<file path="config.mk">
export PLATFORM = asap7
export DESIGN_NAME = uart_tx_scheduler
export DESIGN_NICKNAME = d
export VERILOG_FILES = /design/src/rtl/uart_sched_pkg.sv /design/src/rtl/rr_arbiter.sv /design/src/rtl/uart_tx_scheduler.sv
export SDC_FILE = /design/constraint.sdc
export NUM_CORES = 1
export LEC_CHECK = 0
export BUFFER_PORTS_ARGS = -buffer_cell BUFx2_ASAP7_75t_R
export CORE_ASPECT_RATIO = 1.2
export CORE_MARGIN = 0.75
export CORE_UTILIZATION = 49
export CORNER = WC
export DETAILED_ROUTE_END_ITERATION = 12
export GPL_TIMING_DRIVEN = 0
export PLACE_DENSITY_LB_ADDON = 0.05
export SLEW_MARGIN = 20
export SYNTH_ARGS = -nofsm -noshare
export SYNTH_HDL_FRONTEND = slang
export SYNTH_SLANG_ARGS = --single-unit
</file>
<file path="constraint.sdc">
# times in ps, capacitances in fF
create_clock -name PCLK -period 480 [get_ports PCLK]
set_input_delay 120 -clock PCLK [delete_from_list [all_inputs] [get_ports PCLK]]
set_output_delay 120 -clock PCLK [all_outputs]
set_load 5 [all_outputs]
</file>
<file path="src/rtl/uart_sched_pkg.sv">
// Shared state encoding, counter width and elaboration helper for the UART TX scheduler.
package uart_sched_pkg;

    typedef enum logic [1:0] {
        IDLE      = 2'd0,
        LAUNCH    = 2'd1,
        WAIT_DONE = 2'd2
    } sched_state_e;

    localparam int WORDS_SENT_W = 16;

    // Bits needed to index 'value' items; never less than one so single-bit ids stay legal.
    function automatic int clog2(input int value);
        int result;
        int remaining;
        result    = 0;
        remaining = value - 1;
        while (remaining > 0) begin
            result++;
            remaining = remaining >> 1;
        end
        if (result < 1) begin
            result = 1;
        end
        return result;
    endfunction

endpackage

</file>
<file path="src/rtl/rr_arbiter.sv">
// Combinational round-robin pick: first requester after the last winner, wrapping modulo NUM_REQ.
module rr_arbiter
    import uart_sched_pkg::*;
#(
    parameter int NUM_REQ = 2,
    parameter int ID_W    = clog2(NUM_REQ)
) (
    input  logic [NUM_REQ-1:0] req_i,
    input  logic [ID_W-1:0]    last_i,
    output logic [ID_W-1:0]    winner_o,
    output logic               any_req_o
);

    // Walk the candidates from farthest to nearest so the nearest set request overrides.
    always_comb begin
        winner_o = '0;
        for (int i = NUM_REQ; i >= 1; i--) begin
            if (req_i[(int'(last_i) + i) % NUM_REQ]) begin
                winner_o = ID_W'((int'(last_i) + i) % NUM_REQ);
            end
        end
    end

    assign any_req_o = |req_i;

endmodule

</file>
<file path="src/rtl/uart_tx_scheduler.sv">
// Round-robin scheduler sharing one UART transmitter between NUM_REQ word sources.
// Optional txDone watchdog enabled by defining UART_TX_TIMEOUT_EN.
module uart_tx_scheduler
    import uart_sched_pkg::*;
#(
    parameter int NUM_REQ     = 2,
    parameter int DATA_W      = 32,
    parameter int TIMEOUT_CYC = 40000
) (
    input  logic                        PCLK,
    input  logic                        PRESET,
    input  logic [NUM_REQ-1:0]          req_valid,
    input  logic [NUM_REQ*DATA_W-1:0]   req_data,
    output logic [NUM_REQ-1:0]          req_ready,
    output logic                        tx_start,
    output logic [DATA_W-1:0]           tx_data,
    input  logic                        TxBusy,
    input  logic                        txDone,
    output logic [clog2(NUM_REQ)-1:0]   grant_id,
    output logic                        sched_busy,
    output logic [WORDS_SENT_W-1:0]     words_sent,
    output logic                        timeout_err
);

    localparam int ID_W = clog2(NUM_REQ);

    sched_state_e            state_q, state_d;
    logic [ID_W-1:0]         lastId_q, lastId_d;
    logic [ID_W-1:0]         grantId_q, grantId_d;
    logic [ID_W-1:0]         winnerId;
    logic                    anyReq;
    logic [NUM_REQ-1:0]      reqReady_q, reqReady_d;
    logic                    txStart_q, txStart_d;
    logic [DATA_W-1:0]       txData_q, txData_d;
    logic [WORDS_SENT_W-1:0] wordsSent_q, wordsSent_d;
    logic                    timeoutHit;

    rr_arbiter #(
        .NUM_REQ (NUM_REQ),
        .ID_W    (ID_W)
    ) uArbiter (
        .req_i     (req_valid),
        .last_i    (lastId_q),
        .winner_o  (winnerId),
        .any_req_o (anyReq)
    );

`ifdef UART_TX_TIMEOUT_EN
    localparam int TMR_W = (clog2(TIMEOUT_CYC) < 16) ? 16 : clog2(TIMEOUT_CYC);
    localparam logic [TMR_W-1:0] TMR_LAST = TMR_W'(TIMEOUT_CYC - 1);

    logic [TMR_W-1:0] waitCnt_q, waitCnt_d;
    logic             timeoutErr_q, timeoutErr_d;

    // The wait counter restarts while launching so it reads zero in the first WAIT_DONE cycle.
    always_comb begin
        waitCnt_d    = waitCnt_q;
        timeoutErr_d = timeoutErr_q | timeoutHit;
        if (state_q == LAUNCH) begin
            waitCnt_d = '0;
        end else if (state_q == WAIT_DONE) begin
            waitCnt_d = waitCnt_q + 1'b1;
        end
    end

    always_ff @(posedge PCLK or posedge PRESET) begin
        if (PRESET) begin
            waitCnt_q    <= '0;
            timeoutErr_q <= 1'b0;
        end else begin
            waitCnt_q    <= waitCnt_d;
            timeoutErr_q <= timeoutErr_d;
        end
    end

    assign timeoutHit  = (state_q == WAIT_DONE) && !txDone && (waitCnt_q == TMR_LAST);
    assign timeout_err = timeoutErr_q;
`else
    logic unusedTimeoutCfg;

    assign unusedTimeoutCfg = ^32'(TIMEOUT_CYC);
    assign timeoutHit       = 1'b0;
    assign timeout_err      = 1'b0;
`endif

    // Grant, launch and completion decisions; a txDone wins over an expiring watchdog.
    always_comb begin
        state_d     = state_q;
        lastId_d    = lastId_q;
        grantId_d   = grantId_q;
        reqReady_d  = '0;
        txStart_d   = 1'b0;
        txData_d    = txData_q;
        wordsSent_d = wordsSent_q;
        case (state_q)
            IDLE: begin
                if (anyReq && !TxBusy) begin
                    state_d              = LAUNCH;
                    lastId_d             = winnerId;
                    grantId_d            = winnerId;
                    reqReady_d[winnerId] = 1'b1;
                    txData_d             = req_data[winnerId*DATA_W +: DATA_W];
                end
            end
            LAUNCH: begin
                txStart_d = 1'b1;
                state_d   = WAIT_DONE;
            end
            WAIT_DONE: begin
                if (txDone) begin
                    wordsSent_d = wordsSent_q + 1'b1;
                    state_d     = IDLE;
                end else if (timeoutHit) begin
                    state_d = IDLE;
                end
            end
            default: state_d = IDLE;
        endcase
    end

    // Pointer resets to the last requester so requester 0 has first priority.
    always_ff @(posedge PCLK or posedge PRESET) begin
        if (PRESET) begin
            state_q     <= IDLE;
            lastId_q    <= ID_W'(NUM_REQ - 1);
            grantId_q   <= '0;
            reqReady_q  <= '0;
            txStart_q   <= 1'b0;
            txData_q    <= '0;
            wordsSent_q <= '0;
        end else begin
            state_q     <= state_d;
            lastId_q    <= lastId_d;
            grantId_q   <= grantId_d;
            reqReady_q  <= reqReady_d;
            txStart_q   <= txStart_d;
            txData_q    <= txData_d;
            wordsSent_q <= wordsSent_d;
        end
    end

    assign req_ready  = reqReady_q;
    assign tx_start   = txStart_q;
    assign tx_data    = txData_q;
    assign grant_id   = grantId_q;
    assign sched_busy = (state_q != IDLE);
    assign words_sent = wordsSent_q;

endmodule

</file>
==> results of run 1 <==
[per-layer routing]
metal,up-vias,wire length (um)
M7,-,0
M6,0,0
M5,0,73
M4,76,95
M3,241,355
M2,1487,251
M1,1038,-
[registers in the layout (all words and copies together) (netlist names)]
name and count:
tx_start 1, grant_id 1, lastId_q 1, words_sent 16
tx_data 32, req_ready 2, state_q 2
[kinds of logic (layout without fill, tap and decap cells)]
group                  Yosys count  count (layout)  synth area share [%]
buffers and inverters           71             201                  9.87
flip-flops                      55              55                  57.4
AO/OA/AOI/OAI                   37              37                  17.0
AND/OR/NAND/NOR                 32              32                  8.66
XOR/XNOR                        15              15                  6.86
other                            2              56                 0.241
[synthesized netlist by cell type (3+ instances only)]
master / n / area [um2]
AND3x1: 3 / 0.262
BUFx2: 10 / 0.729
INVx1: 58 / 2.54
OR3x1: 7 / 0.612
XNOR2x2: 9 / 1.44
XNOR2x1: 6 / 1.05
AO222x2: 32 / 5.60
DFFASRHQNx1: 55 / 20.8
OR4x1: 11 / 1.12
[worst paths after layout]
| path | start | to | slack, ps |
|---|---|---|---|
| min in group PCLK | req_data[6] | tx_data[6] | 63 |
| worst min-delay path | PRESET | state_q[1] | 37 |
| worst max register to register | words_sent[1] | words_sent[9] | 65 |
| max in group asynchronous | PRESET | lastId_q | 340 |
| worst min register to register | grant_id | grant_id | 85 |
| worst max-delay path | words_sent[3] | words_sent[3] | 16 |
[cell type report]
cell class / count / area, um2 / share of cell area, %
Buffer: 13 / 1.05 / 2.07
Clock buffer: 6 / 0.437 / 0.864
Inverter: 58 / 2.57 / 5.07
Multi-Input combinational cell: 84 / 11.8 / 23.4
Sequential cell: 55 / 20.8 / 41.2
Tap cell: 68 / 1.98 / 3.92
Tie cell: 56 / 2.45 / 4.84
Timing Repair Buffer: 124 / 9.48 / 18.7
[power groups by stage]
stage / clock, mW / combinational (mW) / sequential (mW)
floorplan: 0 / 0.176 / 0.180
global placement: 0 / 0.238 / 0.183
detailed placement: 0 / 0.242 / 0.183
CTS: 0.0393 / 0.242 / 0.180
global route: 0.0419 / 0.251 / 0.182
finish: 0.0386 / 0.242 / 0.180
[per-stage QoR]
step | cell area, um2 | TNS (ps) | power [mW] | util [%]
after floorplan | 38.7 | 0 | 0.357 | -
after global routing | 50.6 | 0 | 0.475 | 70.4
after detailed placement | 50.2 | 0 | 0.425 | 69.8
after global placement | 49.6 | -81.7 | 0.421 | 69.0
final | 50.6 | 0 | 0.460 | 70.4
after CTS | 50.6 | 0 | 0.462 | 70.4
[critical path: stages, from the launching register on]
cell         delay (ps)
DFFASRHQNx1         120
BUFx2                61
INVx1                29
BUFx2                48
==> impl_metrics.json, run 1 <==
{
  "hold_ws_ps": 36.7,
  "yosysWarnings": 1,
  "cts_tree": "done",
  "ir_drop_uv": 2150,
  "crit_fanout": 10,
  "fp-row-count": 34,
  "grt_use_m4_pct": 4.12,
  "io_pins": 124,
  "setup_ws_ps": 15.9,
  "combPwrFrac_pct": 52.5,
  "dr.pass1.iters": 4,
  "pwr-share-seq_pct": 39.1,
  "grt_util_m3_pct": 17.2,
  "clk_pin_slew_ps": 65,
  "status": "completed",
  "viasPerCell": 6.13,
  "internal_power_mw": 0.267,
  "arrival_ps": 344,
  "synth_async_sr_flop_share_pct": 100,
  "swShare_pct": 41.9,
  "power_density_mw_per_mm2": 9080,
  "slew_violations": 0,
  "final_common_cell": "BUFx2",
  "initial_core_util_pct": 50.6,
  "vias": 2842,
  "top_usage_layer": "M2",
  "finalCritPeriodShare_pct": 96.7,
  "syn_to_final_growth_pct": 39.3,
  "synth_area_um2": 36.3,
  "cp-start-kind": "flop",
  "portBuffers": 122,
  "power_leakage_nw": 434,
  "grt_max_degree": 26,
  "drt-initial-drc-count": 76,
  "die_w_um": 9.36,
  "ant_nets": 0,
  "pwr-share-clk_pct": 8.4,
  "cts_setup_buffers": 0,
  "nets": 467,
  "cts.repair.resized": 0,
  "cp.required_ps": 360,
  "core_area_um2": 71.9,
  "syn_avg_cell_area_um2": 0.171,
  "clock_latency_ps": 83,
  "nFillCells": 398,
  "wl_per_cell_um": 1.67,
  "max_slew_margin_pct": 69.3,
  "holdBufCountCts": 0,
  "grt.overflow.total": 0,
  "cts_root_buf": "BUFx2",
  "clock_path_buffers": 2,
  "drc": 0,
  "cts.sinks": 55,
  "critPathCaptureType": "primary output",
  "htree_levels": 2,
  "clock_skew_ps": 8.79,
  "dieHeight_um": 10.9,
  "grt_usage_pct": 9.42,
  "hold_class": "in2async",
  "cts-buffers-inserted": 5,
  "final_cells": 464,
  "critPathKind": "reg2out",
  "grt_pass1_vias": 2823,
  "place.gp.congestion": 0.539,
  "dp_hpwl_um": 622,
  "switching_power_mw": 0.193,
  "use_m2_pct": 19.9,
  "routed_wl_um": 775,
  "drive_gt1_share_pct": 48.5,
  "fin_crit_ps": 464,
  "cap_violations": 0,
  "setup_violations": 0,
  "grt_pass1_wl_um": 1240,
  "synthCells": 212,
  "yosysUniqueCellTypes": 23,
  "finalHoldViolCount": 0,
  "dp.cells": 458,
  "pre_cts_ws_ps": 70.0,
  "mostFrequentLayoutCells": "BUFx2, INVx1, DFFASRHQNx1, TIEHIx1, AO222x2",
  "rsz0062_at_grt": "no",
  "r2r_cells": 5,
  "fmax_mhz": 2150,
  "die_area_um2": 102,
  "synth-seq-area-share_pct": 57.4,
  "synthFlopType": "DFFASRHQNx1",
  "worstMarginPinSlew_ps": 98.2,
  "synth_seq_cells": 55,
  "n_antenna_cell": 0
}
Power figures use the tool's default switching activity.
==> run 2: changes to the inputs <==
--- a/config.mk
+++ b/config.mk
@@ -6,9 +6,10 @@
 export NUM_CORES = 1
 export LEC_CHECK = 0
 export BUFFER_PORTS_ARGS = -buffer_cell BUFx2_ASAP7_75t_R
+export CAP_MARGIN = 25
 export CORE_ASPECT_RATIO = 1.2
 export CORE_MARGIN = 0.75
-export CORE_UTILIZATION = 49
+export CORE_UTILIZATION = 53
 export CORNER = WC
 export DETAILED_ROUTE_END_ITERATION = 12
 export GPL_TIMING_DRIVEN = 0
==> constraint.sdc (replaced) <==
# times in ps, capacitances in fF
create_clock -name PCLK -period 570 [get_ports PCLK]
set_input_delay 142.5 -clock PCLK [delete_from_list [all_inputs] [get_ports PCLK]]
set_output_delay 142.5 -clock PCLK [all_outputs]
set_load 5 [all_outputs]
==> run 2 against run 1 <==
  * Global-route usage grew 0.51 points
  * Combinational power decreased by 17%
  * Non-clock buffer count unchanged
  * Clock power up 16%
  * Routed wire length decreased by 3.0%
  * Critical path depth is the same
==> impl_metrics.json, run 2 (synthesis gave the netlist of run 1 again) <==
{
  "holdBufCountCts": 0,
  "combPwrFrac_pct": 50.6,
  "slew_violations": 0,
  "cpMostUsedCell": "BUFx2",
  "crit_fanout": 10,
  "switching_power_mw": 0.165,
  "critPathKind": "reg2out",
  "cts_setup_buffers": 0,
  "wl_per_cell_um": 1.62,
  "cpPeakStageDelay_ps": 121,
  "die_area_um2": 95.8,
  "cp_num_buf_inv": 3,
  "syn_to_final_growth_pct": 39.9,
  "drive_gt1_share_pct": 48.7,
  "grt_max_degree": 22,
  "io_pins": 124,
  "cp_top_family": "buffers and inverters",
  "ant_nets": 0,
  "grt.overflow.total": 0,
  "ir_drop_uv": 1850,
  "m2Wirelength_um": 225,
  "routed_wl_um": 752,
  "nets": 467,
  "finalHoldViolCount": 0,
  "max_slew_margin_pct": 69.0,
  "arrival_ps": 347,
  "power_leakage_nw": 439,
  "vias": 2879,
  "dr.pass1.iters": 4,
  "fp-row-count": 33,
  "cts_root_buf": "BUFx2",
  "place_area_um2": 50.0,
  "cts_tree": "done",
  "cts.sinks": 55,
  "cp.required_ps": 428,
  "design_area_um2": 50.8,
  "pwr-share-clk_pct": 11.2,
  "cp.depth": 3,
  "largest_reg_flops": 32,
  "grt_pass1_wl_um": 1200,
  "mostFrequentLayoutCells": "BUFx2, INVx1, DFFASRHQNx1, TIEHIx1, AO222x2",
  "clock_skew_ps": 10.1,
  "dr_wl_m4_um": 92,
  "finalPower_mw": 0.399,
  "htree_levels": 2,
  "cp_slowest_cell": "DFFASRHQNx1",
  "hold_ws_ps": 60.8,
  "r2r_cells": 5,
  "clock_path_buffers": 2,
  "wl_m3_um": 365,
  "dieHeight_um": 10.6,
  "die_w_um": 9.06,
  "fin_crit_ps": 490,
  "swShare_pct": 41.3,
  "cp-start-kind": "flop",
  "grt_pass1_vias": 2825,
  "hold_class": "in2async",
  "core_area_um2": 66.9,
  "n_antenna_cell": 0,
  "setup_violations": 0,
  "fmax_mhz": 2040,
  "viasPerCell": 6.20,
  "setup_tns_ps": 0,
  "cts.repair.resized": 0,
  "final_common_cell": "BUFx2",
  "dp_hpwl_um": 611,
  "cp_cell_sequence": "BUFx2 > INVx1 > BUFx2",
  "worstMarginPinSlew_ps": 99.3,
  "drc": 0,
  "status": "completed",
  "rsz0062_at_grt": "no",
  "finalCritPeriodShare_pct": 85.9,
  "drt-initial-drc-count": 54,
  "grt_usage_pct": 9.93,
  "portBuffers": 122,
  "clk_pin_slew_ps": 76,
  "internal_power_mw": 0.234,
  "critPathCaptureType": "primary output",
  "place.gp.congestion": 0.557,
  "pwr-share-seq_pct": 38.1,
  "power_density_mw_per_mm2": 7860,
  "initial_core_util_pct": 54.3,
  "cts-buffers-inserted": 5,
  "clock_latency_ps": 86,
  "nFillCells": 329,
  "cap_violations": 0
}
-- run 2: worst paths after layout --
check	endpoint	from	slack [ps]
min reg2reg	grant_id	grant_id	83
min in group PCLK	tx_data[0]	req_data[0]	81
max reg2reg	words_sent[11]	words_sent[0]	157
min	words_sent[14]	PRESET	61
max	words_sent[3]	words_sent[3]	80
max in group asynchronous	tx_data[22]	PRESET	397
-- run 2: routing by layer --
metal	up-vias	track usage [%]	part of all wire, %
M7	-	0	0
M6	0	0	0
M5	0	5.41	9.2
M4	83	4.63	12
M3	246	18.9	49
M2	1508	20.5	30
M1	1042	-	-
-- run 2: metrics by stage --
| stage | instances | worst slack, ps | utilization, % |
|---|---|---|---|
| floorplan | 266 | 89.9 | - |
| global placement | 454 | -19.1 | 74.1 |
| detailed placement | 456 | 139 | 74.8 |
| CTS | 464 | 77.4 | 76.0 |
| global route | 464 | 61.9 | 76.0 |
| finish | 464 | 80.4 | 76.0 |
-- run 2: cell type report --
class,count,area [um2],share of cell area [%]
sequential,55,20.8,41.0
multi-input combinational,84,11.8,23.3
timing repair buffer,124,9.36,18.4
inverter,58,2.57,5.05
tie,56,2.45,4.82
tap,66,1.92,3.79
buffer,13,1.05,2.06
clock buffer,7,0.744,1.46
clock inverter,1,0.0729,0.143
-- run 2: power by group through the flow --
| stage | sequential (mW) | clock, mW | combinational (mW) |
|---|---|---|---|
| after global placement | 0.154 | 0 | 0.200 |
| after CTS | 0.152 | 0.0453 | 0.203 |
| after detailed placement | 0.155 | 0 | 0.203 |
| after floorplan | 0.152 | 0 | 0.148 |
| final | 0.152 | 0.0449 | 0.202 |
| after global routing | 0.155 | 0.0477 | 0.210 |
==> run 3: changes to the inputs <==
--- a/config.mk
+++ b/config.mk
@@ -9,7 +9,7 @@
 export CAP_MARGIN = 25
 export CORE_ASPECT_RATIO = 1.2
 export CORE_MARGIN = 0.75
-export CORE_UTILIZATION = 53
+export CORE_UTILIZATION = 40
 export CORNER = WC
 export DETAILED_ROUTE_END_ITERATION = 12
 export GPL_TIMING_DRIVEN = 0
==> run 3 against run 2 <==
  * Register-to-register slack better by 3 ps
  * Cell count grew 2.2%
  * Critical path depth unchanged
  * Clock-buffer cell count grew 1
  * Die area rose by 27%
  * Clock skew fell by 1.5 ps
  * Non-clock buffer count unchanged
  * Maximum frequency fell by 1.4%
  * Flip-flop and latch count unchanged
  * Sequential share of layout area is 0.25 points lower
  * Global-route usage down 1.9 points
  * Setup slack got worse by 7.1 ps
==> impl_metrics.json, run 3 (synthesis gave the netlist of run 1 again) <==
{
  "setup_ws_ps": 73.3,
  "arrival_ps": 354,
  "final_common_cell": "BUFx2",
  "finalCritPeriodShare_pct": 87.1,
  "cp.required_ps": 428,
  "max_slew_margin_pct": 70.9,
  "ir_drop_uv": 2270,
  "grt_usage_pct": 8.06,
  "cts.sinks": 55,
  "worstMarginPinSlew_ps": 93.0,
  "drt-initial-drc-count": 75,
  "routed_wl_um": 802,
  "grt_max_degree": 25,
  "drive_gt1_share_pct": 48.7,
  "io_pins": 124,
  "holdBufCountCts": 0,
  "cts_setup_buffers": 0,
  "htree_levels": 2,
  "cp_slowest_cell": "DFFASRHQNx1",
  "status": "completed",
  "fp-row-count": 38,
  "slew_violations": 0,
  "power_leakage_nw": 440,
  "wl_per_cell_um": 1.69,
  "cap_violations": 0,
  "crit_fanout": 10,
  "syn_to_final_growth_pct": 40.7,
  "cp.depth": 3,
  "dr.pass1.iters": 2,
  "nFillCells": 510,
  "critPathKind": "reg2out",
  "n_antenna_cell": 0,
  "power_density_mw_per_mm2": 7760,
  "r2r_cells": 5,
  "finalHoldViolCount": 0,
  "grt_pass1_vias": 2726,
  "cts.repair.resized": 0,
  "cpPeakStageDelay_ps": 123,
  "clock_skew_ps": 8.56,
  "portBuffers": 122,
  "final_util_pct": 57.3,
  "dieHeight_um": 11.9,
  "grt.overflow.total": 0,
  "cp-start-kind": "flop",
  "clk_pin_slew_ps": 71,
  "grt_pass1_wl_um": 1220,
  "cts-buffers-inserted": 5,
  "vias": 2890,
  "cts_root_buf": "BUFx2",
  "critPathCaptureType": "primary output",
  "setup_violations": 0,
  "core_area_um2": 89.2,
  "crit_start": "words_sent[3]",
  "viasPerCell": 6.10,
  "dp_hpwl_um": 615,
  "clock_path_buffers": 2,
  "setup_tns_ps": 0,
  "pre_cts_ws_ps": 141,
  "cpMostUsedCell": "BUFx2",
  "layout.area.seq_um2": 20.8,
  "place.gp.congestion": 0.537,
  "die_w_um": 10.2,
  "drc": 0,
  "rsz0062_at_grt": "no",
  "cp_top_family": "buffers and inverters",
  "hold_ws_ps": 54.3,
  "die_area_um2": 122,
  "cp_cell_sequence": "BUFx2 > INVx1 > BUFx2",
  "cp_num_buf_inv": 3,
  "clock_latency_ps": 88,
  "largest_reg_flops": 32,
  "ant_nets": 0,
  "initial_core_util_pct": 40.7,
  "hold_class": "in2async",
  "fin_crit_ps": 497,
  "multi_input_area_um2": 11.8,
  "finalPower_mw": 0.397,
  "mostFrequentLayoutCells": "BUFx2, INVx1, DFFASRHQNx1, TIEHIx1, AO222x2",
  "nets": 467,
  "cts_tree": "done",
  "fmax_mhz": 2010,
  "r2r_start": "words_sent[0]"
}
run 3: cell count changes in the layout (fill, tap and decap cells not counted):
| cell | before | now |
|---|---|---|
| BUFx12 | 2 | 0 |
| BUFx2 | 137 | 139 |
| BUFx12f | 0 | 1 |
| BUFx16f | 0 | 1 |
| BUFx8 | 1 | 0 |
| INVx3 | 2 | 1 |
run 3: worst register-to-register path, stage delays in order (launching register included):
cell	delay, ps
DFFASRHQNx1	119
OR3x1	53
OR4x1	79
BUFx6f	44
OR3x1	48
XNOR2x2	44
run 3: worst paths after layout:
kind                                       end  slack, ps
worst max-delay path             words_sent[3]         73
worst max register to register   words_sent[9]        160
worst min-delay path            words_sent[15]         54
worst min register to register        grant_id         85
max in group asynchronous             lastId_q        409
min in group PCLK                   tx_data[6]         80
run 3: routing by layer:
layer  up-vias  wire length (um)  track usage, %
M1        1042                 -               -
M2        1544               286            18.0
M3         217               353            14.6
M4          79                89            3.70
M5           4                72            3.98
M6           4                 0               0
M7           -                 0               0
run 3: final cells by class:
class	count	area share, %
Sequential cell	55	40.8
Multi-Input combinational cell	84	23.1
Timing Repair Buffer	124	18.5
Inverter	58	5.02
Tie cell	56	4.79
Tap cell	76	4.33
Buffer	13	2.05
Clock buffer	8	1.40
run 3: stage by stage:
stage	area, um2	cells
final	51.1	474
after global routing	51.1	474
after CTS	51.1	474
after detailed placement	50.4	466
after global placement	49.8	464
after floorplan	38.7	266
run 3: power breakdown:
part | total [mW] | internal (mW) | switching (mW)
sequential | 0.152 | 0.134 | 0.0179
clock | 0.0427 | 0.0155 | 0.0272
combinational | 0.202 | 0.0825 | 0.119
total | 0.397 | 0.232 | 0.165
